This design was run with a modified .lib file in place of the original IHP SG13G2 PDK's. Gate delays, capacitances and power were changed (see the excerpt below), so these are not the results of the original IHP SG13G2. The PDK's .lef, .gds and wire RC files are unchanged.

===== src/rtl/vga_plot_engine.sv =====
// Command-driven pixel writer for the VGA adapter plot port.
// Commands queue in a small FIFO and are rasterised row-major at one pixel per clock.
module vga_plot_engine #(
    parameter int XW    = 8,
    parameter int YW    = 7,
    parameter int CW    = 3,
    parameter int XMAX  = 159,
    parameter int YMAX  = 119,
    parameter int DEPTH = 4
) (
    input  logic          clk,
    input  logic          reset,
    input  logic          cmd_valid,
    output logic          cmd_ready,
    input  logic [1:0]    cmd_op,
    input  logic [XW-1:0] cmd_x0,
    input  logic [YW-1:0] cmd_y0,
    input  logic [XW-1:0] cmd_w,
    input  logic [YW-1:0] cmd_h,
    input  logic [CW-1:0] cmd_colour,
    output logic [XW-1:0] x,
    output logic [YW-1:0] y,
    output logic [CW-1:0] colour,
    output logic          plot,
    output logic          busy,
    output logic          done
);
    localparam int AW   = $clog2(DEPTH);
    localparam int CMDW = 2 + 2*XW + 2*YW + CW;

    localparam logic [1:0]    OP_PIXEL = 2'b00;
    localparam logic [1:0]    OP_FILL  = 2'b01;
    localparam logic [1:0]    OP_CLEAR = 2'b10;
    localparam logic [XW-1:0] XMAX_X   = XW'(XMAX);
    localparam logic [YW-1:0] YMAX_Y   = YW'(YMAX);
    localparam logic [XW:0]   XMAX_W   = (XW+1)'(XMAX);
    localparam logic [YW:0]   YMAX_W   = (YW+1)'(YMAX);
    localparam logic [AW:0]   PTR_ONE  = {{AW{1'b0}}, 1'b1};

    typedef enum logic [1:0] {IDLE, LOAD, DRAW} state_t;

    // ---------------- command FIFO ----------------
    logic [CMDW-1:0] fifo_mem [DEPTH];
    logic [AW:0]     wr_ptr_reg, rd_ptr_reg;
    logic            fifo_empty, fifo_full, push, pop;

    logic [1:0]    head_op;
    logic [XW-1:0] head_x0, head_w;
    logic [YW-1:0] head_y0, head_h;
    logic [CW-1:0] head_col;

    assign fifo_empty = (wr_ptr_reg == rd_ptr_reg);
    assign fifo_full  = (wr_ptr_reg[AW] != rd_ptr_reg[AW]) &&
                        (wr_ptr_reg[AW-1:0] == rd_ptr_reg[AW-1:0]);
    assign cmd_ready  = !fifo_full;
    assign push       = cmd_valid && !fifo_full;
    assign {head_op, head_x0, head_y0, head_w, head_h, head_col} = fifo_mem[rd_ptr_reg[AW-1:0]];

    // Storage needs no reset: the pointers alone decide what is valid.
    always_ff @(posedge clk) begin
        if (push) begin
            fifo_mem[wr_ptr_reg[AW-1:0]] <= {cmd_op, cmd_x0, cmd_y0, cmd_w, cmd_h, cmd_colour};
        end
    end

    // ---------------- working registers ----------------
    state_t        state_reg, state_next;
    logic [1:0]    op_reg, op_next;
    logic [XW-1:0] x0_reg, x0_next, w_reg, w_next, xe_reg, xe_next, cx_reg, cx_next;
    logic [YW-1:0] y0_reg, y0_next, h_reg, h_next, ye_reg, ye_next, cy_reg, cy_next;
    logic [CW-1:0] col_reg, col_next;
    logic [XW-1:0] x_reg, x_next;
    logic [YW-1:0] y_reg, y_next;
    logic [CW-1:0] colour_reg, colour_next;
    logic          plot_reg, plot_next, done_reg, done_next;

    // ---------------- command normalisation (used in LOAD) ----------------
    logic [XW-1:0] nx0, nw, xe_clip;
    logic [YW-1:0] ny0, nh, ye_clip;
    logic [XW:0]   x_end_wide;
    logic [YW:0]   y_end_wide;
    logic          empty_cmd;

    always_comb begin
        nx0 = x0_reg;
        ny0 = y0_reg;
        nw  = w_reg;
        nh  = h_reg;
        case (op_reg)
            OP_PIXEL: begin
                nw = XW'(1);
                nh = YW'(1);
            end
            OP_FILL: ;
            OP_CLEAR: begin
                nx0 = '0;
                ny0 = '0;
                nw  = XW'(XMAX + 1);
                nh  = YW'(YMAX + 1);
            end
            default: nw = '0;
        endcase
        // One extra bit keeps the far edge from wrapping before the clip.
        x_end_wide = {1'b0, nx0} + {1'b0, nw} - (XW+1)'(1);
        y_end_wide = {1'b0, ny0} + {1'b0, nh} - (YW+1)'(1);
        xe_clip    = (x_end_wide > XMAX_W) ? XMAX_X : x_end_wide[XW-1:0];
        ye_clip    = (y_end_wide > YMAX_W) ? YMAX_Y : y_end_wide[YW-1:0];
        empty_cmd  = (nw == '0) || (nh == '0) || (nx0 > XMAX_X) || (ny0 > YMAX_Y);
    end

    // ---------------- FSM next state / outputs ----------------
    always_comb begin
        state_next  = state_reg;
        pop         = 1'b0;
        op_next     = op_reg;
        x0_next     = x0_reg;
        y0_next     = y0_reg;
        w_next      = w_reg;
        h_next      = h_reg;
        col_next    = col_reg;
        xe_next     = xe_reg;
        ye_next     = ye_reg;
        cx_next     = cx_reg;
        cy_next     = cy_reg;
        x_next      = x_reg;
        y_next      = y_reg;
        colour_next = colour_reg;
        plot_next   = 1'b0;
        done_next   = 1'b0;
        case (state_reg)
            IDLE: begin
                if (!fifo_empty) begin
                    pop        = 1'b1;
                    op_next    = head_op;
                    x0_next    = head_x0;
                    y0_next    = head_y0;
                    w_next     = head_w;
                    h_next     = head_h;
                    col_next   = head_col;
                    state_next = LOAD;
                end
            end
            LOAD: begin
                if (empty_cmd) begin
                    done_next  = 1'b1;
                    state_next = IDLE;
                end else begin
                    x0_next     = nx0;
                    xe_next     = xe_clip;
                    ye_next     = ye_clip;
                    cx_next     = nx0;
                    cy_next     = ny0;
                    x_next      = nx0;
                    y_next      = ny0;
                    colour_next = col_reg;
                    plot_next   = 1'b1;
                    state_next  = DRAW;
                end
            end
            DRAW: begin
                // cx/cy name the pixel currently on the outputs.
                if (cx_reg == xe_reg) begin
                    if (cy_reg == ye_reg) begin
                        done_next  = 1'b1;
                        state_next = IDLE;
                    end else begin
                        cx_next   = x0_reg;
                        cy_next   = cy_reg + YW'(1);
                        x_next    = x0_reg;
                        y_next    = cy_reg + YW'(1);
                        plot_next = 1'b1;
                    end
                end else begin
                    cx_next   = cx_reg + XW'(1);
                    x_next    = cx_reg + XW'(1);
                    plot_next = 1'b1;
                end
            end
            default: state_next = IDLE;
        endcase
    end

    always_ff @(posedge clk or negedge reset) begin
        if (!reset) begin
            state_reg  <= IDLE;
            wr_ptr_reg <= '0;
            rd_ptr_reg <= '0;
            op_reg     <= '0;
            x0_reg     <= '0;
            y0_reg     <= '0;
            w_reg      <= '0;
            h_reg      <= '0;
            col_reg    <= '0;
            xe_reg     <= '0;
            ye_reg     <= '0;
            cx_reg     <= '0;
            cy_reg     <= '0;
            x_reg      <= '0;
            y_reg      <= '0;
            colour_reg <= '0;
            plot_reg   <= 1'b0;
            done_reg   <= 1'b0;
        end else begin
            state_reg  <= state_next;
            if (push) wr_ptr_reg <= wr_ptr_reg + PTR_ONE;
            if (pop)  rd_ptr_reg <= rd_ptr_reg + PTR_ONE;
            op_reg     <= op_next;
            x0_reg     <= x0_next;
            y0_reg     <= y0_next;
            w_reg      <= w_next;
            h_reg      <= h_next;
            col_reg    <= col_next;
            xe_reg     <= xe_next;
            ye_reg     <= ye_next;
            cx_reg     <= cx_next;
            cy_reg     <= cy_next;
            x_reg      <= x_next;
            y_reg      <= y_next;
            colour_reg <= colour_next;
            plot_reg   <= plot_next;
            done_reg   <= done_next;
        end
    end

    assign x      = x_reg;
    assign y      = y_reg;
    assign colour = colour_reg;
    assign plot   = plot_reg;
    assign done   = done_reg;
    assign busy   = (state_reg != IDLE) || !fifo_empty;

endmodule


===== config.mk =====
export PLATFORM = ihp-sg13g2
export DESIGN_NAME = vga_plot_engine
export DESIGN_NICKNAME = d
export VERILOG_FILES = /design/src/rtl/vga_plot_engine.sv
export SDC_FILE = /design/constraint.sdc
export NUM_CORES = 1
export LEC_CHECK = 0
export ABC_AREA = 1
export CAP_MARGIN = 5
export CORE_ASPECT_RATIO = 2
export CORE_MARGIN = 20
export CORE_UTILIZATION = 25
export DETAILED_ROUTE_END_ITERATION = 6
export DONT_BUFFER_PORTS = 1
export LIB_FILES = /design/modified/sg13g2_stdcell_typ_1p20V_25C.lib
export PLACE_DENSITY = 0.43
export SLEW_MARGIN = 20
export SYNTH_ARGS = -nofsm -noshare
export SYNTH_HDL_FRONTEND = slang
export SYNTH_SLANG_ARGS = --single-unit

===== constraint.sdc =====
create_clock -name clk -period 1.6 [get_ports clk]
set_input_delay 0 -clock clk [delete_from_list [all_inputs] [get_ports clk]]
set_output_delay 0 -clock clk [all_outputs]
set_load 0.02 [all_outputs]

===== ihp-sg13g2_excerpts/config.mk =====
# Excerpt of ihp-sg13g2/config.mk
# The design's config.mk overrides what is set with ?=.
export DONT_USE_CELLS += \
sg13g2_lgcp_1 \
sg13g2_sighold \
sg13g2_slgcp_1 \
sg13g2_dfrbp_2
export CORE_MARGIN ?= 17.5
export PLACE_DENSITY ?= 0.65
export MIN_ROUTING_LAYER    ?= Metal2
export MAX_ROUTING_LAYER    ?= Metal5

===== ihp-sg13g2_excerpts/tech.lef =====
# Excerpt of ihp-sg13g2/lef/sg13g2_tech.lef
LAYER Metal2
  TYPE ROUTING ;
  DIRECTION VERTICAL ;
  PITCH 0.48 ;
  WIDTH 0.20 ;
END Metal2
LAYER Metal3
  TYPE ROUTING ;
  DIRECTION HORIZONTAL ;
  PITCH 0.42 ;
  WIDTH 0.20 ;
END Metal3
LAYER Metal4
  TYPE ROUTING ;
  DIRECTION VERTICAL ;
  PITCH 0.48 ;
  WIDTH 0.20 ;
END Metal4
LAYER Metal5
  TYPE ROUTING ;
  DIRECTION HORIZONTAL ;
  PITCH 0.42 ;
  WIDTH 0.20 ;
END Metal5
# Excerpt of ihp-sg13g2/lef/sg13g2_stdcell.lef
SITE CoreSite
  CLASS CORE ;
  SIZE 0.48 BY 3.78 ;
END CoreSite

===== ihp-sg13g2_excerpts/setRC.tcl =====
# Excerpt of ihp-sg13g2/setRC.tcl
# Resistance in kohm and capacitance in pF, per um of wire. Final timing uses extracted values instead.
set_layer_rc -layer Metal2 -resistance 2.53519E-03 -capacitance 1.69121E-04
set_layer_rc -layer Metal3 -resistance 1.54329E-03 -capacitance 1.82832E-04
set_layer_rc -layer Metal4 -resistance 6.31424E-04 -capacitance 1.66454E-04
set_layer_rc -layer Metal5 -resistance 6.84051E-04 -capacitance 8.57431E-05
set_wire_rc -signal -resistance 2.07259E-03 -capacitance 1.73072E-04
set_wire_rc -clock -resistance 2.48603E-03 -capacitance 1.44812E-04

===== ihp-sg13g2_excerpts/modified/cells.lib =====
/* Modified .lib (not the original IHP SG13G2 values) */
/* Excerpt of the modified library that the flow read. Cells: for some kinds of gate, the type with
   the most total area after synthesis of run 1. It also covers part of the worst setup path after
   synthesis of run 1. Some of that path's arcs have their delay table, with only the index points
   near the path's slews and loads. Of an arc's conditions, only those that set its delay on the
   path are kept. Further tables are examples, with their first few index points only. Everything
   else is left out. */
/* /design/modified/sg13g2_stdcell_typ_1p20V_25C.lib (modified) */
library (sg13g2_stdcell_typ_1p20V_25C) {
  delay_model : table_lookup;
  capacitive_load_unit (1,pf);
  leakage_power_unit : "1pW";
  time_unit : "1ns";
  voltage_unit : "1V";
  nom_voltage : 1.2;
  power_lut_template (POWER_7x7ds1) {
    variable_1 : input_transition_time;
    variable_2 : total_output_net_capacitance;
  }
  lu_table_template (TIMING_DELAY_7x7ds1) {
    variable_1 : input_net_transition;
    variable_2 : total_output_net_capacitance;
  }
  power_lut_template (passive_POWER_7x1ds1) {
    variable_1 : input_transition_time;
  }
  cell (sg13g2_a21o_1) {
    area : 12.7008;
    cell_leakage_power : 183.623;
    pin (X) {
      direction : "output";
      function : "((A1*A2)+B1)";
      timing () {
        related_pin : "A1";
        timing_sense : positive_unate;
        timing_type : combinational;
        cell_rise (TIMING_DELAY_7x7ds1) {
          index_1 ("0.0186, 0.0966");
          index_2 ("0.001, 0.0234, 0.039");
          values ( \
            "0.0767303, 0.143887, 0.185699", \
            "0.110811, 0.178086, 0.219878" \
          );
        }
      }
    }
    pin (A1) {
      direction : "input";
      capacitance : 0.00239147;
    }
    pin (A2) {
      direction : "input";
      capacitance : 0.00247046;
    }
    pin (B1) {
      direction : "input";
      capacitance : 0.00231583;
    }
  }
  cell (sg13g2_and3_1) {
    area : 12.7008;
    cell_leakage_power : 159.862;
    pin (X) {
      direction : "output";
      function : "(A*B*C)";
      timing () {
        related_pin : "A";
        timing_sense : positive_unate;
        timing_type : combinational;
        cell_rise (TIMING_DELAY_7x7ds1) {
          index_1 ("0.0186, 0.0966, 0.174");
          index_2 ("0.001, 0.0234");
          values ( \
            "0.0638293, 0.117511", \
            "0.086407, 0.140451", \
            "0.102843, 0.157976" \
          );
        }
      }
    }
    pin (A) {
      direction : "input";
      capacitance : 0.00256108;
    }
    pin (B) {
      direction : "input";
      capacitance : 0.00253955;
    }
    pin (C) {
      direction : "input";
      capacitance : 0.0025477;
    }
  }
  cell (sg13g2_buf_1) {
    area : 7.2576;
    cell_leakage_power : 164.372;
    pin (X) {
      direction : "output";
      function : "A";
    }
    pin (A) {
      direction : "input";
      capacitance : 0.00239919;
    }
  }
  cell (sg13g2_buf_8) {
    area : 23.5872;
    pin (X) {
      direction : "output";
      function : "A";
      timing () {
        related_pin : "A";
        timing_sense : positive_unate;
        timing_type : combinational;
        cell_rise (TIMING_DELAY_7x7ds1) {
          index_1 ("0.0186, 0.0966");
          index_2 ("0.001, 0.1872");
          values ( \
            "0.0519595, 0.119701", \
            "0.087121, 0.155956" \
          );
        }
      }
    }
    pin (A) {
      direction : "input";
      capacitance : 0.00907973;
    }
  }
  cell (sg13g2_dfrbpq_1) {
    area : 48.9888;
    cell_leakage_power : 837.246;
    pin (Q) {
      direction : "output";
      function : "IQ";
      timing () {
        related_pin : "CLK";
        timing_sense : non_unate;
        timing_type : rising_edge;
        cell_rise (TIMING_DELAY_7x7ds1) {
          index_1 ("0.0186, 0.0966, 0.174");
          index_2 ("0.0234, 0.039");
          values ( \
            "0.210478, 0.251628", \
            "0.246717, 0.287977", \
            "0.270987, 0.312237" \
          );
        }
      }
    }
    pin (CLK) {
      direction : "input";
      capacitance : 0.00326822;
      internal_power () {
        rise_power (passive_POWER_7x1ds1) {
          index_1 ("0.0186, 0.0966");
          values ( \
            "0.0145818, 0.0140719" \
          );
        }
      }
    }
    pin (D) {
      direction : "input";
      capacitance : 0.00167515;
    }
    pin (RESET_B) {
      direction : "input";
      capacitance : 0.00600226;
    }
    ff (IQ,IQN) {
      clear : "RESET_B'";
      clocked_on : "CLK";
      next_state : "D";
    }
  }
  cell (sg13g2_inv_1) {
    area : 5.4432;
    cell_leakage_power : 85.0543;
    pin (Y) {
      direction : "output";
      function : "!(A)";
    }
    pin (A) {
      direction : "input";
      capacitance : 0.00289612;
    }
  }
  cell (sg13g2_inv_2) {
    area : 7.2576;
    pin (Y) {
      direction : "output";
      function : "!(A)";
      timing () {
        related_pin : "A";
        timing_sense : negative_unate;
        timing_type : combinational;
        cell_fall (TIMING_DELAY_7x7ds1) {
          index_1 ("0.0186, 0.0966, 0.174");
          index_2 ("0.001, 0.0468, 0.078");
          values ( \
            "0.0164377, 0.0680836, 0.100848", \
            "0.0325072, 0.111387, 0.147288", \
            "0.0408141, 0.14363, 0.185831" \
          );
        }
      }
    }
    pin (A) {
      direction : "input";
      capacitance : 0.00573163;
    }
  }
  cell (sg13g2_mux2_1) {
    area : 18.144;
    cell_leakage_power : 256.193;
    pin (X) {
      direction : "output";
      function : "(!S*A0)+(S*A1)";
      timing () {
        related_pin : "A0";
        timing_sense : positive_unate;
        timing_type : combinational;
        cell_rise (TIMING_DELAY_7x7ds1) {
          index_1 ("0.0186, 0.0966");
          index_2 ("0.001, 0.0234, 0.039");
          values ( \
            "0.0762072, 0.144328, 0.187146", \
            "0.110464, 0.178905, 0.221816" \
          );
        }
      }
    }
    pin (A0) {
      direction : "input";
      capacitance : 0.0030308;
    }
    pin (A1) {
      direction : "input";
      capacitance : 0.00314422;
    }
    pin (S) {
      direction : "input";
      capacitance : 0.00550484;
    }
  }
  cell (sg13g2_nand2_1) {
    area : 7.2576;
    cell_leakage_power : 110.494;
    pin (Y) {
      direction : "output";
      function : "!(A*B)";
      internal_power () {
        related_pin : "B";
        rise_power (POWER_7x7ds1) {
          index_1 ("0.0186, 0.0966, 0.174");
          index_2 ("0.001, 0.0234, 0.039");
          values ( \
            "0.00199488, 0.00214576, 0.00212052", \
            "0.00183887, 0.00200654, 0.00201186", \
            "0.00195784, 0.00194348, 0.00198143" \
          );
        }
      }
    }
    pin (A) {
      direction : "input";
      capacitance : 0.00253962;
    }
    pin (B) {
      direction : "input";
      capacitance : 0.00262075;
    }
  }
  cell (sg13g2_nand2_2) {
    area : 10.8864;
    pin (Y) {
      direction : "output";
      function : "!(A*B)";
      timing () {
        related_pin : "A";
        timing_sense : negative_unate;
        timing_type : combinational;
        cell_rise (TIMING_DELAY_7x7ds1) {
          index_1 ("0.0186, 0.0966");
          index_2 ("0.001, 0.0468");
          values ( \
            "0.015538, 0.0658868", \
            "0.0296186, 0.0983075" \
          );
        }
      }
    }
    pin (A) {
      direction : "input";
      capacitance : 0.00492063;
    }
    pin (B) {
      direction : "input";
      capacitance : 0.00502755;
    }
  }
  cell (sg13g2_nor2_1) {
    area : 7.2576;
    cell_leakage_power : 107.801;
    pin (Y) {
      direction : "output";
      function : "!(A+B)";
      timing () {
        related_pin : "A";
        timing_sense : negative_unate;
        timing_type : combinational;
        cell_rise (TIMING_DELAY_7x7ds1) {
          index_1 ("0.0186, 0.0966, 0.174");
          index_2 ("0.001, 0.0234");
          values ( \
            "0.0461427, 0.190209", \
            "0.0721717, 0.224444", \
            "0.0863148, 0.254316" \
          );
        }
      }
    }
    pin (A) {
      direction : "input";
      capacitance : 0.00252376;
    }
    pin (B) {
      direction : "input";
      capacitance : 0.00242282;
    }
  }
  cell (sg13g2_o21ai_1) {
    area : 9.072;
    cell_leakage_power : 103.845;
    pin (Y) {
      direction : "output";
      function : "!((A1+A2)*B1)";
      timing () {
        related_pin : "B1";
        timing_sense : negative_unate;
        timing_type : combinational;
        when : "(!A1 * A2)";
        cell_rise (TIMING_DELAY_7x7ds1) {
          index_1 ("0.0186, 0.0966");
          index_2 ("0.001, 0.0234, 0.039");
          values ( \
            "0.0172995, 0.0685496, 0.10306", \
            "0.0329947, 0.097189, 0.132449" \
          );
        }
      }
      internal_power () {
        related_pin : "B1";
        rise_power (POWER_7x7ds1) {
          index_1 ("0.0186, 0.0966");
          index_2 ("0.001, 0.0234, 0.039");
          values ( \
            "0.00189875, 0.00247455, 0.002466", \
            "0.0017268, 0.00220992, 0.00225361" \
          );
        }
      }
    }
    pin (A1) {
      direction : "input";
      capacitance : 0.00384357;
    }
    pin (A2) {
      direction : "input";
      capacitance : 0.00380828;
    }
    pin (B1) {
      direction : "input";
      capacitance : 0.00365898;
    }
  }
  cell (sg13g2_or2_2) {
    area : 10.8864;
    cell_leakage_power : 147.945;
    pin (X) {
      direction : "output";
      function : "(A+B)";
      timing () {
        related_pin : "A";
        timing_sense : positive_unate;
        timing_type : combinational;
        cell_rise (TIMING_DELAY_7x7ds1) {
          index_1 ("0.0186, 0.0966, 0.174");
          index_2 ("0.001, 0.0468, 0.078");
          values ( \
            "0.049933, 0.10364, 0.136381", \
            "0.0810915, 0.135375, 0.168103", \
            "0.102377, 0.158267, 0.190941" \
          );
        }
      }
    }
    pin (A) {
      direction : "input";
      capacitance : 0.00275082;
    }
    pin (B) {
      direction : "input";
      capacitance : 0.00255767;
    }
  }
  cell (sg13g2_tiehi) {
    area : 7.2576;
    cell_leakage_power : 76.0666;
    pin (L_HI) {
      direction : "output";
      function : "1";
    }
  }
  cell (sg13g2_xor2_1) {
    area : 14.5152;
    cell_leakage_power : 225.477;
    pin (X) {
      direction : "output";
      function : "(A^B)";
      timing () {
        related_pin : "B";
        timing_sense : positive_unate;
        timing_type : combinational;
        when : "!A";
        cell_rise (TIMING_DELAY_7x7ds1) {
          index_1 ("0.0186, 0.0966, 0.174");
          index_2 ("0.001, 0.0234");
          values ( \
            "0.0606356, 0.164711", \
            "0.0860026, 0.191837", \
            "0.103249, 0.209145" \
          );
        }
      }
    }
    pin (A) {
      direction : "input";
      capacitance : 0.00540055;
    }
    pin (B) {
      direction : "input";
      capacitance : 0.00482747;
    }
  }
}

The following results are with the modified .lib, not the original.
# [Word level (Yosys, flattened, before mapping)]
# Memory sizes are Yosys's and may differ from the RTL's.
# Cells that the tools add are included.
[word_totals] romBits=0 latchBits=0 mem_bits_rw=140 wordCells=100 inputBits=38 register_bits=78 n_memories=1
[mem_list] memory="fifo_mem" depth=4 width=35 rd=1 rd_ports_with_merged_regs=0 wr=1 line_no="43" text="logic [CMDW-1:0] fifo_mem [DEPTH];"
[classes] bitwise_logic=2 n_shift=0 n_addsub=8 reduce_logical=21 n_div=0 n_mux=33 magnitude_cmp=4 n_mul=0 eq_ne=15
[op_table] operator="8-bit two-way mux" count=6
[op_table] operator="7-bit two-way mux" count=5
[op_table] operator="8-bit one-hot mux with 2 select lines" count=2
[op_table] operator="7-bit one-hot mux with 2 select lines" count=2
[op_table] operator="8-bit one-hot mux with 3 select lines" count=1
[op_table] operator="1-bit two-way mux" count=10
[op_table] operator="2-bit != test, second input constant" count=5
[op_table] operator="8-bit by 8-bit adder with 9-bit output" count=1
[op_table] operator="9-bit by 8-bit greater-than comparator with 1-bit output, second input constant" count=1
[op_table] operator="3-bit AND reduction" count=3
[op_table] operator="9-bit by 1-bit subtractor with 9-bit output, second input constant" count=1
[op_table] operator="7-bit by 7-bit adder with 8-bit output" count=1
[op_table] operator="8-bit by 1-bit adder with 8-bit output, second input constant" count=1
[op_table] operator="8-bit == test" count=1
[op_table] operator="8-bit by 7-bit greater-than comparator with 1-bit output, second input constant" count=1
[op_table] operator="8-bit greater-than comparator, second input constant" count=1
[op_table] operator="8-bit zero test" count=1
[op_table] operator="2-bit two-way mux" count=4
[op_table] operator="8-bit by 1-bit subtractor with 8-bit output, second input constant" count=1
[op_table] operator="7-bit by 1-bit adder with 7-bit output, second input constant" count=1
[op_table] operator="7-bit == test" count=1
[op_table] operator="7-bit greater-than comparator, second input constant" count=1
[op_table] operator="7-bit zero test" count=1
[op_table] operator="3-bit by 1-bit adder with 3-bit output, second input constant" count=2
[op_table] operator="16 further kinds" count=29

# [Logic depth before layout (Yosys ltp)]
# Gate-level depths: netlist of run 1.
[depth] ltp_word=8 depth_mapped=22 depth_no_buf=21

# [Worst setup path before layout of run 1]
# OpenSTA, ideal clock, no wires.
[synth_timing] path_type="reg2reg" from="register op_reg[0]" to="register ye_reg[0]" t_arrival_ns=1.175 slack_ns=0.317 period_less_slack_ns=1.283 stages_incl_launch_ff=19 cell_sequence="dfrbpq_1 inv_8 nand2_2 buf_8 nand3_1 o21ai_1 xor2_1 nand2_2 nand2_2 inv_2 o21ai_1 nand2_2 nand2_2 xnor2_1 nand2b_2 buf_8 nand3_1 nand2_2 inv_2"
[synth_via] elab_chain_len=8 word_cells_on_any_way=20
[synth_rtl] element="start, declared" line_no="68" text="logic [1:0] op_reg, op_next;"
[synth_rtl] element="start signal, assigned" line_no="207" text="op_reg <= op_next;"
[synth_rtl] element="parallel branches: the longest is 8 deep, another holds 7-bit by 7-bit adder with 8-bit output"
[synth_rtl] element="end signal, assigned" line_no="214" text="ye_reg <= ye_next;"
[synth_rtl] element="end, declared" line_no="70" text="logic [YW-1:0] y0_reg, y0_next, h_reg, h_next, ye_reg, ye_next, cy_reg, cy_next;"
# Parallel ways; which one is timed is not known.
# A chain may end at the register's enable or synchronous reset.

# [Worst setup path after layout of run 1]
[layout_timing] from="register op_reg[0]" to="register xe_reg[2]"
[layout_via] elab_chain_len=8 word_cells_on_any_way=20
[layout_rtl] element="parallel branches: the longest is 8 deep, another holds 8-bit by 8-bit adder with 9-bit output"
[layout_rtl] element="end signal, assigned" line_no="213" text="xe_reg <= xe_next;"
[layout_rtl] element="end, declared" line_no="69" text="logic [XW-1:0] x0_reg, x0_next, w_reg, w_next, xe_reg, xe_next, cx_reg, cx_next;"
# Parallel ways; which one is timed is not known.

# [Use of the excerpt's cells after synthesis of run 1]
[synth_cells_by_type] cell_type="dfrbpq_1" count=218 total_area_um2=10679.6
[synth_cells_by_type] cell_type="nand2_1" count=306 total_area_um2=2220.8
[synth_cells_by_type] cell_type="o21ai_1" count=222 total_area_um2=2014.0
[synth_cells_by_type] cell_type="inv_1" count=104 total_area_um2=566.1
[synth_cells_by_type] cell_type="buf_1" count=57 total_area_um2=413.7
[synth_cells_by_type] cell_type="xor2_1" count=27 total_area_um2=391.9
[synth_cells_by_type] cell_type="mux2_1" count=21 total_area_um2=381.0
[synth_cells_by_type] cell_type="nand2_2" count=34 total_area_um2=370.1
[synth_cells_by_type] cell_type="nor2_1" count=19 total_area_um2=137.9
[synth_cells_by_type] cell_type="buf_8" count=5 total_area_um2=117.9
[synth_cells_by_type] cell_type="a21o_1" count=7 total_area_um2=88.9
[synth_cells_by_type] cell_type="inv_2" count=8 total_area_um2=58.1
[synth_cells_by_type] cell_type="and3_1" count=1 total_area_um2=12.7
[synth_cells_by_type] cell_type="or2_2" count=1 total_area_um2=10.9
[synth_cells_by_type] cell_type="tiehi" count=1 total_area_um2=7.3
[synth_cells_by_type] cell_type="other types (18)" count=251 total_area_um2=2474.6
[synth_cells_by_type] cell_type="total" count=1282 total_area_um2=19945.4

# [Slew, load and delay along the worst setup path after synthesis of run 1]
# OpenSTA, ideal clock, no wires.
[synth_launch] path_type="reg2reg" launch_clk_at_ns=0.0000
[synth_path_arcs] cell_type="dfrbpq_1" pins="CLK -> Q" edge_in_out="rise -> rise" input_slew_ns=0.0000 load_cap_pF=0.0323 arc_delay_ns=0.2253
[synth_path_arcs] cell_type="inv_8" pins="A -> Y" edge_in_out="rise -> fall" input_slew_ns=0.1319 load_cap_pF=0.0191 arc_delay_ns=0.0419
[synth_path_arcs] cell_type="nand2_2" pins="A -> Y" edge_in_out="fall -> rise" input_slew_ns=0.0295 load_cap_pF=0.0092 arc_delay_ns=0.0270
[synth_path_arcs] cell_type="buf_8" pins="A -> X" edge_in_out="rise -> rise" input_slew_ns=0.0291 load_cap_pF=0.0462 arc_delay_ns=0.0732
[synth_path_arcs] cell_type="nand3_1" pins="A -> Y" edge_in_out="rise -> fall" input_slew_ns=0.0341 load_cap_pF=0.0114 arc_delay_ns=0.0862
[synth_path_arcs] cell_type="o21ai_1" pins="B1 -> Y" edge_in_out="fall -> rise" input_slew_ns=0.0896 load_cap_pF=0.0075 arc_delay_ns=0.0498
[synth_path_arcs] cell_type="xor2_1" pins="B -> X" edge_in_out="rise -> rise" input_slew_ns=0.0727 load_cap_pF=0.0107 arc_delay_ns=0.1238
[synth_path_arcs] cell_type="nand2_2" pins="B -> Y" edge_in_out="rise -> fall" input_slew_ns=0.0943 load_cap_pF=0.0048 arc_delay_ns=0.0502
[synth_path_arcs] cell_type="nand2_2" pins="A -> Y" edge_in_out="fall -> rise" input_slew_ns=0.0304 load_cap_pF=0.0106 arc_delay_ns=0.0288
[synth_path_arcs] cell_type="inv_2" pins="A -> Y" edge_in_out="rise -> fall" input_slew_ns=0.0290 load_cap_pF=0.0036 arc_delay_ns=0.0217
[synth_path_arcs] cell_type="o21ai_1" pins="A2 -> Y" edge_in_out="fall -> rise" input_slew_ns=0.0132 load_cap_pF=0.0098 arc_delay_ns=0.0781
[synth_path_arcs] cell_type="nand2_2" pins="A -> Y" edge_in_out="rise -> fall" input_slew_ns=0.0875 load_cap_pF=0.0048 arc_delay_ns=0.0427
[synth_path_arcs] cell_type="nand2_2" pins="A -> Y" edge_in_out="fall -> rise" input_slew_ns=0.0302 load_cap_pF=0.0074 arc_delay_ns=0.0250
[synth_path_arcs] cell_type="xnor2_1" pins="B -> Y" edge_in_out="rise -> rise" input_slew_ns=0.0242 load_cap_pF=0.0045 arc_delay_ns=0.0656
[synth_path_arcs] cell_type="nand2b_2" pins="A_N -> Y" edge_in_out="rise -> rise" input_slew_ns=0.0586 load_cap_pF=0.0092 arc_delay_ns=0.0764
[synth_path_arcs] cell_type="buf_8" pins="A -> X" edge_in_out="rise -> rise" input_slew_ns=0.0288 load_cap_pF=0.0154 arc_delay_ns=0.0618
[synth_path_arcs] cell_type="nand3_1" pins="A -> Y" edge_in_out="rise -> fall" input_slew_ns=0.0202 load_cap_pF=0.0048 arc_delay_ns=0.0516
[synth_path_arcs] cell_type="nand2_2" pins="A -> Y" edge_in_out="fall -> rise" input_slew_ns=0.0507 load_cap_pF=0.0058 arc_delay_ns=0.0274
[synth_path_arcs] cell_type="inv_2" pins="A -> Y" edge_in_out="rise -> fall" input_slew_ns=0.0222 load_cap_pF=0.0017 arc_delay_ns=0.0180
[synth_path_end] t_arrival_ns=1.1747 required_time_ns=1.4918 slack_ns=0.3171

The following results are with the modified .lib, not the original.
==> metrics.cfg, run 1 <==
[placement]
placedCellCount = 1483
pre_cts_slack_ns = -0.0735
gp_congestion = 0.481
port_buffers = 0
hpwlAfterDp_mm = 35.0

[critical_path]
cp_cell_sequence = inv_8, nor2_2, buf_1, nand3_1, nand2_2, xor2_1, nand2_2, nand2_2, nand2_1, nand2_2, nand2_2, nand2_2, nand2_2, nand2_2, xor2_1, nand2_2, nand3_1, nand2_1, inv_1
critical_path.endpoint_type = register
crit_family = simple AND/OR/NAND/NOR gates
slowest_delay_ns = 0.23
critPathSlowestCell = dfrbpq_2
worstSetupPathType = register to register
worstPathArrival_ns = 1.56
path_buf_inv = 3
crit_top_cell = nand2_2
worstPathRequired_ns = 1.74
cp_max_fo = 7
start_kind = register

[timing]
setup_viol = 0
hold_viol = 68
min_period_over_period_pct = 89.2
setup_tns_ns = 0
fmax_mhz = 701
fin_crit_ns = 1.43
fin_skew_ns = 0.00630
worst_slew_margin_rel_pct = 85.3
setup_slack_ns = 0.173
drv_fanout = 0
slew_viol_final = 0
worstMarginPinSlew_ns = 0.370
rsz0062_at_grt = false
whs_ns = -0.107

[clock_network]
clock-sinks = 218
cts_tree = done
cts_inserted_buffers = 33
clock_tree.buffer_depth = 3
clock_latency_ns = 0.24
ctsRootBufferMaster = buf_16
cts_setup_buffers = 0
clk_pin_slew_ns = 0.03
htree_num_levels = 2

[detailed_routing]
vias = 8843
via_per_inst = 5.68
first_pass_iters = 4
postRouteAntennaNets = 0
wl_per_cell_um = 28.5
drt-initial-drc-count = 397
drc = 0
wl_mm = 44.4

[finish]
drive_gt1_share_pct = 7.71
final_common_cell = nand2_1
largest_reg_flops = 140
multi_input_area_um2 = 8010
layout.nets = 1595
antenna_cells = 0
layout_common_cells = nand2_1, o21ai_1, dfrbpq_1
seq_area_um2 = 10700
fill_cells = 5339
fin_cells = 1556
area_delta_synth_final_pct = 18.8

[logic_synthesis]
synth_cell_types = 33
synth_seq_cells = 218
synth.top_cell.area_share_pct = 53.5
synth_area_leaders = dfrbpq_1, nand2_1, o21ai_1, nand3_1, nand2b_1
synth_top_area_cell = dfrbpq_1
syn_inst = 1282
syn_area_um2 = 19900
ys_seq_area_share_pct = 53.5
avgSynthCellArea_um2 = 15.6
ys_warn_count = 1

[power]
switching_share_pct = 27.3
ir_worst_vdd_mv = 24.9
p_per_area_nw_per_um2 = 1250
p_leak_uw = 4.63
p_int_uw = 21500
pwr-share-comb_pct = 31.5
switching_power_uw = 8100
p_seq_share_pct = 52.0
clkPwrFrac_pct = 16.5

[die]
std_cell_rows = 104
num_tap_cells = 0
initial_core_util_pct = 25.5
die_x_um = 240
dieArea_um2 = 105000
dieHeight_um = 439
core-area_um2 = 78300
io_pins = 60

[grt]
grt_pass1_vias = 9078
grt_max_degree = 72
grt_overflow = 0
grt_first_pass_wirelength_mm = 66.4
antenna_found_initial = 0
grt_usage_pct = 5.54

[status]
violations = negative hold slack
status = finished, violations left

[job]
maxCapViolCount = 0

[min_path]
min_path_type = input port to async pin

timing repair:
| action | CTS | global route |
|---|---|---|
| pin swaps | 0 | 1 |
| setup endpoints to repair | 14 | 16 |
| hold buffers | 39 | 0 |
| gates resized for setup | 1 | 5 |
| hold endpoints to repair | 144 | 0 |
stage by stage:
stage / instance area [um2] / hold WS, ns / power, uW / util [%]
floorplan: 21000 / 0.0922 / 22100 / -
global placement: 21500 / 0.147 / 24800 / 27.5
detailed placement: 21500 / 0.139 / 24900 / 27.5
CTS: 23700 / 0.000131 / 29900 / 30.2
global route: 23700 / 0.0135 / 31300 / 30.2
finish: 23700 / -0.107 / 29700 / 30.2
synthesized netlist by cell type:
cell and n:
or2_1 1, o21ai_1 222, nor4_1 5, buf_4 1
nand2_1 306, a21o_1 7, a22oi_1 7, buf_2 7
xnor2_1 18, nor2_1 19, buf_8 5, a21oi_2 1
dfrbpq_1 218, a21oi_1 6, inv_8 1, mux2_1 21
nand3_1 110, nor3_1 3, or2_2 1, buf_1 57
tiehi 1, and3_1 1, nand2b_1 74, nand2b_2 1
inv_1 104, inv_4 1, nand3b_1 1, inv_2 8
xor2_1 27, nand4_1 6, a221oi_1 6, nand2_2 34
nor2_2 2
worst register-to-register path, stage delays in order, from the launching register on:
cell	delay, ns
dfrbpq_2	0.23
inv_8	0.04
nor2_2	0.13
buf_1	0.12
nand3_1	0.08
nand2_2	0.04
xor2_1	0.11
nand2_2	0.06
nand2_2	0.03
nand2_1	0.04
nand2_2	0.03
nand2_2	0.03
nand2_2	0.03
nand2_2	0.03
nand2_2	0.04
xor2_1	0.10
nand2_2	0.07
nand3_1	0.04
nand2_1	0.04
inv_1	0.02
metal layers:
metal	global-route usage, %	part of all wire, %	routed length [um]
Metal5	0	0	0
Metal4	0.166	2.7	1210
Metal3	7.32	36	16100
Metal2	15.5	61	27000
layout make-up:
class | count | share of cell area [%]
clock buffer | 33 | 6.32
clock inverter | 1 | 0.0766
inverter | 114 | 2.76
multi-input combinational | 879 | 33.8
sequential | 218 | 45.1
tie | 140 | 4.29
timing repair buffer | 171 | 7.64
path summary, 6_finish.rpt:
kind / end / startpoint / slack (ns) / depth (start not counted)
worst max-delay path: xe_reg[2] / op_reg[0] / 0.17 / 19
worst min-delay path: x0_reg[6] / reset / -0.11 / 0
worst max register to register: xe_reg[2] / op_reg[0] / 0.17 / 19
worst min register to register: fifo_mem[1][17] / fifo_mem[1][17] / 0.25 / 2
max in group asynchronous: x[0] / reset / 1.19 / 1
min in group clk: wr_ptr_reg[0] / cmd_valid / 0.25 / 3
kinds of logic (layout without fill, tap and decap cells):
| kind of cell | count (synthesis) | after routing | synth area share, % |
|---|---|---|---|
| compound gates | 249 | 249 | 11.7 |
| xor+xnor | 45 | 45 | 3.27 |
| buf+inv | 184 | 319 | 6.33 |
| flops | 218 | 218 | 53.5 |
| mux | 21 | 21 | 1.91 |
| other cells | 1 | 140 | 0.0364 |
| simple gates | 564 | 564 | 23.2 |
power by group through the flow:
stage	logic [uW]	registers, uW	clock network [uW]
3_3_place_gp	9310	15500	0
3_5_place_dp	9350	15600	0
2_1_floorplan	6950	15100	0
5_1_grt	10500	15700	5160
4_1_cts	9450	15500	4970
6_report	9350	15400	4890
No activity file was read; power rests on OpenSTA's default activity.
==> run 2, diff against run 1 <==
Settings changed: GPL_TIMING_DRIVEN set to 0, SETUP_SLACK_MARGIN set to 0.4.
The following results are with the modified .lib, not the original.
==> run 2 against run 1 <==
The flow still finishes with violations (negative hold slack). Via count rose by 15%. Power rose by 21%. Critical path type unchanged. Final cell count rose by 8.4%. Routed wire length rose by 33%. Register-to-register slack got worse by 0.098 ns. Sequential share of layout area fell by 8.1 points. Sequential cell count did not move. Combinational power rose by 66%. Largest cell class unchanged.
==> metrics.cfg, run 2 (synthesis gave the netlist of run 1 again) <==
[critical_path]
critical_path.endpoint_type = register
crit_top_cell = buf_1
r2r_start = op_reg[0]
critPathCapture = x0_reg[7]
critPathSlowestCell = dfrbpq_2
worstPathRequired_ns = 1.73  ; about the same
worstPathArrival_ns = 1.66  ; +0.10 ns
cp_cell_sequence = inv_8, nand2_2, buf_8, buf_16, buf_16, buf_16, nand2_2, buf_1, buf_1, buf_1, buf_1, buf_1, buf_1, buf_1, buf_1, buf_1, buf_1, buf_1, nand2_1, o21ai_1, nand2b_1, o21ai_1
crit_cells = 22  ; +3
reg2reg_slack_ns = 0.07  ; -0.10 ns
crit_start = op_reg[0]
worstSetupPathType = register to register
crit_family = buffers and inverters
rr_endpoint = x0_reg[7]
slowest_delay_ns = 0.20  ; -0.03 ns
path_buf_inv = 16  ; +13
r2r_cells = 22  ; +3
cp_max_fo = 4  ; -3
start_kind = register

[placement]
hpwlAfterDp_mm = 44.6  ; +27%
gp_congestion = 0.477  ; -0.87%
placedCellCount = 1485  ; +0.13%
port_buffers = 0  ; unchanged

[detailed_routing]
drc = 0  ; unchanged
wl_metal4_mm = 3.70  ; +210%
via_per_inst = 6.01  ; +5.7%
first_pass_iters = 4  ; unchanged
wl_metal3_mm = 19.0  ; +18%
drt-initial-drc-count = 711  ; +79%
wl_mm = 58.9  ; +33%
routedLengthmetal2_mm = 36.2  ; +34%
wl_per_cell_um = 34.9  ; +22%
postRouteAntennaNets = 0  ; unchanged
vias = 10136  ; +15%

[timing]
fin_skew_ns = 0.00763  ; +0.00133 ns
slew_viol_final = 0  ; unchanged
whs_ns = -0.100  ; +0.00721 ns
fin_crit_ns = 1.53  ; +0.0983 ns
worst_slew_margin_rel_pct = 84.1  ; -1.2 points
hold_viol = 67  ; -1.5%
setup_tns_ns = 0  ; unchanged
min_period_over_period_pct = 95.3  ; +6.1 points
setup_viol = 0  ; unchanged
fmax_mhz = 656  ; -6.4%
rsz0062_at_grt = true
worstMarginPinSlew_ns = 0.399  ; +0.0291 ns
drv_fanout = 0  ; unchanged

[grt]
grt_usage_pct = 7.12  ; +1.6 points
grt_pass1_vias = 9857  ; +8.6%
grt_first_pass_wirelength_mm = 81.5  ; +23%
grt_overflow = 0  ; unchanged
antenna_found_initial = 0  ; unchanged
grt_max_degree = 71  ; -1.4%

[die]
dieHeight_um = 439  ; unchanged
core-area_um2 = 78300  ; unchanged
num_tap_cells = 0  ; unchanged
initial_core_util_pct = 25.5  ; unchanged
std_cell_rows = 104  ; unchanged
die_x_um = 240  ; unchanged
io_pins = 60  ; unchanged
dieArea_um2 = 105000  ; unchanged

[finish]
antenna_cells = 0  ; unchanged
fill_cells = 4953  ; -7.2%
final_common_cell = o21ai_1
multi_input_area_um2 = 8540  ; +6.6%
area_delta_synth_final_pct = 45.1
seq_area_um2 = 10700  ; +0.10%
layout.nets = 1726  ; +8.2%
layout_common_cells = o21ai_1, dfrbpq_1, nand2_2
fin_cells = 1687  ; +8.4%
largest_reg_flops = 140  ; unchanged
drive_gt1_share_pct = 24.7  ; +17 points

[power]
ir_worst_vdd_mv = 17.5  ; -30%
finalPower_uw = 36000  ; +21%
p_per_area_nw_per_um2 = 1240  ; -0.55%
p_leak_uw = 4.42  ; -4.7%

[clock_network]
cts_tree = done
clk_pin_slew_ns = 0.03  ; about the same
clock_latency_ns = 0.24  ; about the same
ctsRootBufferMaster = buf_16
htree_num_levels = 2  ; unchanged
clock_tree.buffer_depth = 3  ; unchanged
cts_inserted_buffers = 33  ; unchanged
clock-sinks = 218  ; unchanged

[status]
status = finished, violations left
violations = negative hold slack

[job]
maxCapViolCount = 0  ; unchanged

[min_path]
min_path_type = input port to async pin

run 2: cell types whose count changed in the layout (fill, tap and decap cells not counted), moves of 4 or more:
cell / delta
dfrbpq_1: -6
nor2_2: +4
inv_1: -11
dfrbpq_2: +6
buf_8: +42
buf_2: +7
buf_4: +9
nand2_2: +136
buf_16: +78
inv_2: +10
nand2_1: -136
buf_1: -5
nor2_1: -4
run 2: power by group:
part / internal, uW / switching [uW]
Combinational: 8310 / 7190
Sequential: 14400 / 1230
Clock: 3050 / 1870
Total: 25700 / 10300
run 2: layout make-up:
type / count / share of cell area [%]
inverters: 114 / 2.34
multi-input cells: 879 / 29.5
flip-flops and latches: 218 / 36.9
tie cells: 140 / 3.51
clock buffers: 33 / 5.17
plain buffers: 70 / 6.92
clock inverters: 1 / 0.0627
repair buffers: 232 / 15.5
run 2: worst register-to-register path, delay by kind of cell, from the launching register on:
family | cells | stage delay [ns]
AOI/OAI and AO/OA | 2 | 0.06
DFF | 1 | 0.20
and+or+nand+nor | 4 | 0.17
buffers and inverters | 16 | 1.00
run 2: what timing repair did:
action	in CTS	in global routing
resized for setup	355	233
hold buffers	39	0
pin swaps	24	33
endpoints found under the hold margin	144	0
setup buffers	66	63
setup endpoints to repair	216	210
run 2: per-stage QoR:
stage	setup WS [ns]	instance area (um2)	utilization [%]
3_3_place_gp	0.0150	21000	26.8
3_5_place_dp	-0.827	21400	27.4
6_report	0.0746	28900	37.0
4_1_cts	0.0989	26400	33.7
5_1_grt	-0.0163	28900	37.0
2_1_floorplan	0.356	21000	-
run 2: how the worst min path moves through the flow:
stage / startpoint / endpoint / slack (ns) / depth (start not counted)
floorplan: reset / col_reg[0] / 0.09 / 0
global placement: cmd_h[2] / fifo_mem[2][5] / 0.15 / 2
detailed placement: cmd_h[5] / fifo_mem[2][8] / 0.15 / 2
CTS: reset / x0_reg[7] / 0.01 / 0
global route: reset / x0_reg[7] / 0.04 / 0
finish: reset / x0_reg[7] / -0.10 / 0
run 2: routing by layer:
metal	global-route usage (%)	share of wire, %	vias up
Metal4	0.870	6.3	3
Metal3	8.27	32	292
Metal5	0	0.025	-
Metal1	-	-	5048
Metal2	20.8	61	4793
==> run 3, diff against run 2 <==
Settings changed: CORE_UTILIZATION 25 to 55, PLACE_DENSITY 0.43 to 0.78, SETUP_SLACK_MARGIN 0.4 to 0.3.
The following results are with the modified .lib, not the original.
==> run 3 against run 2 <==
The run ends with max-fanout violations unresolved. Clock skew is 0.0021 ns higher. Sequential share of layout area is 5.0 points higher. Core utilization is 35 points higher. Clock-buffer cell count stayed put. Combinational power is 21% lower. Critical path depth is 5 lower. Non-clock buffer count is 61 lower. Clock power is 8.7% lower. Sequential power hardly changed. Register-to-register slack better by 0.05 ns. Die area is 49% lower. Critical path type unchanged. Critical endpoint is now x[6]. Highest routed layer unchanged.
==> metrics.cfg, run 3 (synthesis gave the netlist of run 1 again) <==
[status]
status = finished, violations left
violations = max-fanout violations

[placement]
post_dp_cell_area_um2 = 21400  ; about the same
pre_cts_slack_ns = -0.652  ; +0.175 ns
hpwlAfterDp_mm = 35.8  ; -20%
port_buffers = 0  ; unchanged
gp_congestion = 0.513  ; +7.6%
placedCellCount = 1485  ; unchanged

[detailed_routing]
first_pass_iters = 5  ; +1
wl_mm = 49.0  ; -17%
via_per_inst = 6.37  ; +6.1%
routedLengthmetal2_mm = 25.8  ; -29%
vias = 10362  ; +2.2%
drc = 0  ; unchanged
drt-initial-drc-count = 870  ; +22%
postRouteAntennaNets = 0  ; unchanged
wl_per_cell_um = 30.1  ; -14%
wl_metal3_mm = 15.1  ; -21%
wl_metal4_mm = 7.94  ; +110%

[die]
core-area_um2 = 35600  ; -55%
std_cell_rows = 70  ; -33%
initial_core_util_pct = 56.1  ; +31 points
die_x_um = 175  ; -27%
dieHeight_um = 309  ; -30%
io_pins = 60  ; unchanged
num_tap_cells = 0  ; unchanged
dieArea_um2 = 54000  ; -49%

[grt]
grt_overflow = 0  ; unchanged
grt_pass1_vias = 9472  ; -3.9%
grt_first_pass_wirelength_mm = 70.8  ; -13%
grt_max_degree = 79  ; +11%
grt_usage_pct = 11.8  ; +4.7 points
antenna_found_initial = 0  ; unchanged

[finish]
final_util_pct = 71.6  ; +35 points
final_common_cell = nand2_1
fin_cells = 1626  ; -3.6%
layout_common_cells = nand2_1, o21ai_1, dfrbpq_1
drive_gt1_share_pct = 15.3  ; -9.4 points
largest_reg_flops = 140  ; unchanged
stdcell_area_um2 = 25500  ; -12%
layout.nets = 1665  ; -3.5%
area_delta_synth_final_pct = 27.7
antenna_cells = 0  ; unchanged

[timing]
worst_slew_margin_rel_pct = 85.5  ; +1.4 points
setup_slack_ns = 0.128  ; +0.0535 ns
slew_viol_final = 0  ; unchanged
hold_viol = 0  ; -100%
fin_skew_ns = 0.00968  ; +0.00205 ns
min_period_over_period_pct = 92.0  ; -3.3 points
fmax_mhz = 679  ; +3.6%
worstMarginPinSlew_ns = 0.363  ; -0.0361 ns
whs_ns = 0.212  ; +0.312 ns
fin_crit_ns = 1.47  ; -0.0535 ns
drv_fanout = 2  ; +2
rsz0062_at_grt = true
setup_viol = 0  ; unchanged

[clock_network]
clock_latency_ns = 0.28  ; +0.04 ns
clock-sinks = 218  ; unchanged
cts_inserted_buffers = 33  ; unchanged
clock_tree.buffer_depth = 3  ; unchanged
htree_num_levels = 2  ; unchanged
clk_pin_slew_ns = 0.03  ; about the same
ctsRootBufferMaster = buf_8
cts_tree = done

[critical_path]
worstSetupPathType = register to register
r2r_start = op_reg[0]
crit_start = op_reg[0]
critical_path.endpoint_type = register
worstPathArrival_ns = 1.64  ; -0.02 ns
crit_family = buffers and inverters
start_kind = register
slowest_delay_ns = 0.20  ; about the same
cp_max_fo = 8  ; +4
critPathSlowestCell = dfrbpq_2
path_buf_inv = 9  ; -7
worstPathRequired_ns = 1.77  ; +0.04 ns
cp_cell_sequence = inv_8, nand2_2, buf_8, buf_16, buf_16, buf_16, nand2_2, a21oi_2, a221oi_1, o21ai_1, inv_2, nand2_2, buf_8, buf_16, nand2_2, buf_8, mux2_1

[min_path]
min_from = cmd_colour[2]
min_path_type = input port to register

[power]
ir_worst_vdd_mv = 18.3  ; +4.3%
p_per_area_nw_per_um2 = 1270  ; +1.9%
p_leak_uw = 1.14  ; -74%

[job]
maxCapViolCount = 0  ; unchanged

-- run 3: changes by cell type in the layout (fill, tap and decap cells not counted), moves of 4 or more --
cell,delta
nand2_2,-107
inv_1,+4
buf_4,+9
buf_2,+8
buf_16,-72
buf_1,-8
nand2_1,+107
-- run 3: final cells by class --
class                           count  area (um2)
Sequential cell                   218       10700
Fill cell                        1542       10100
Multi-Input combinational cell    879        8150
Timing Repair Buffer              171        2620
Clock buffer                       33        1390
Tie cell                          140        1020
Buffer                             70         922
Inverter                          114         666
Clock inverter                      1        18.1
-- run 3: worst paths after layout --
path	to	slack, ns	cells past startpoint
setup reg to reg	x[6]	0.13	17
max in group asynchronous	x0_reg[1]	0.62	4
setup / recovery	x[6]	0.13	17
hold / removal	fifo_mem[3][2]	0.21	3
hold reg to reg	fifo_mem[1][7]	0.25	2
min in group asynchronous	wr_ptr_reg[0]	0.35	2
-- run 3: what timing repair did --
item,4_1_cts,5_1_grt
resized for setup,198,65
hold buffers,36,4
pin swaps,13,19
setup buffers,53,14
endpoints found under the hold margin,220,49
endpoints found under the setup margin,208,208
-- run 3: metrics by stage --
| stage | TNS [ns] | total power, uW |
|---|---|---|
| 3_3_place_gp | 0 | 24100 |
| 5_1_grt | 0 | 33600 |
| 3_5_place_dp | -23.33 | 25000 |
| 4_1_cts | 0 | 31200 |
| 6_report | 0 | 32300 |
| 2_1_floorplan | 0 | 22100 |
-- run 3: per-layer routing --
| layer | track usage [%] | part of all wire, % |
|---|---|---|
| Metal2 | 34.2 | 53 |
| Metal3 | 12.6 | 31 |
| Metal4 | 3.93 | 16 |
| Metal5 | 0 | 0.18 |
-- run 3: power by group --
group	internal (uW)	total (uW)	switching [uW]
registers	14400	15500	1100
clock network	2800	4490	1690
logic	5880	12300	6460
-- run 3: worst reg2reg max path, stage delays in order (launching register included) --
cell and delay, ns:
dfrbpq_2 0.20, inv_8 0.03, nand2_2 0.04, buf_8 0.07, buf_16 0.07, buf_16 0.07, buf_16 0.07, nand2_2 0.03
a21oi_2 0.05, a221oi_1 0.14, o21ai_1 0.07, inv_2 0.04, nand2_2 0.05, buf_8 0.09, buf_16 0.07, nand2_2 0.06
buf_8 0.09, mux2_1 0.15
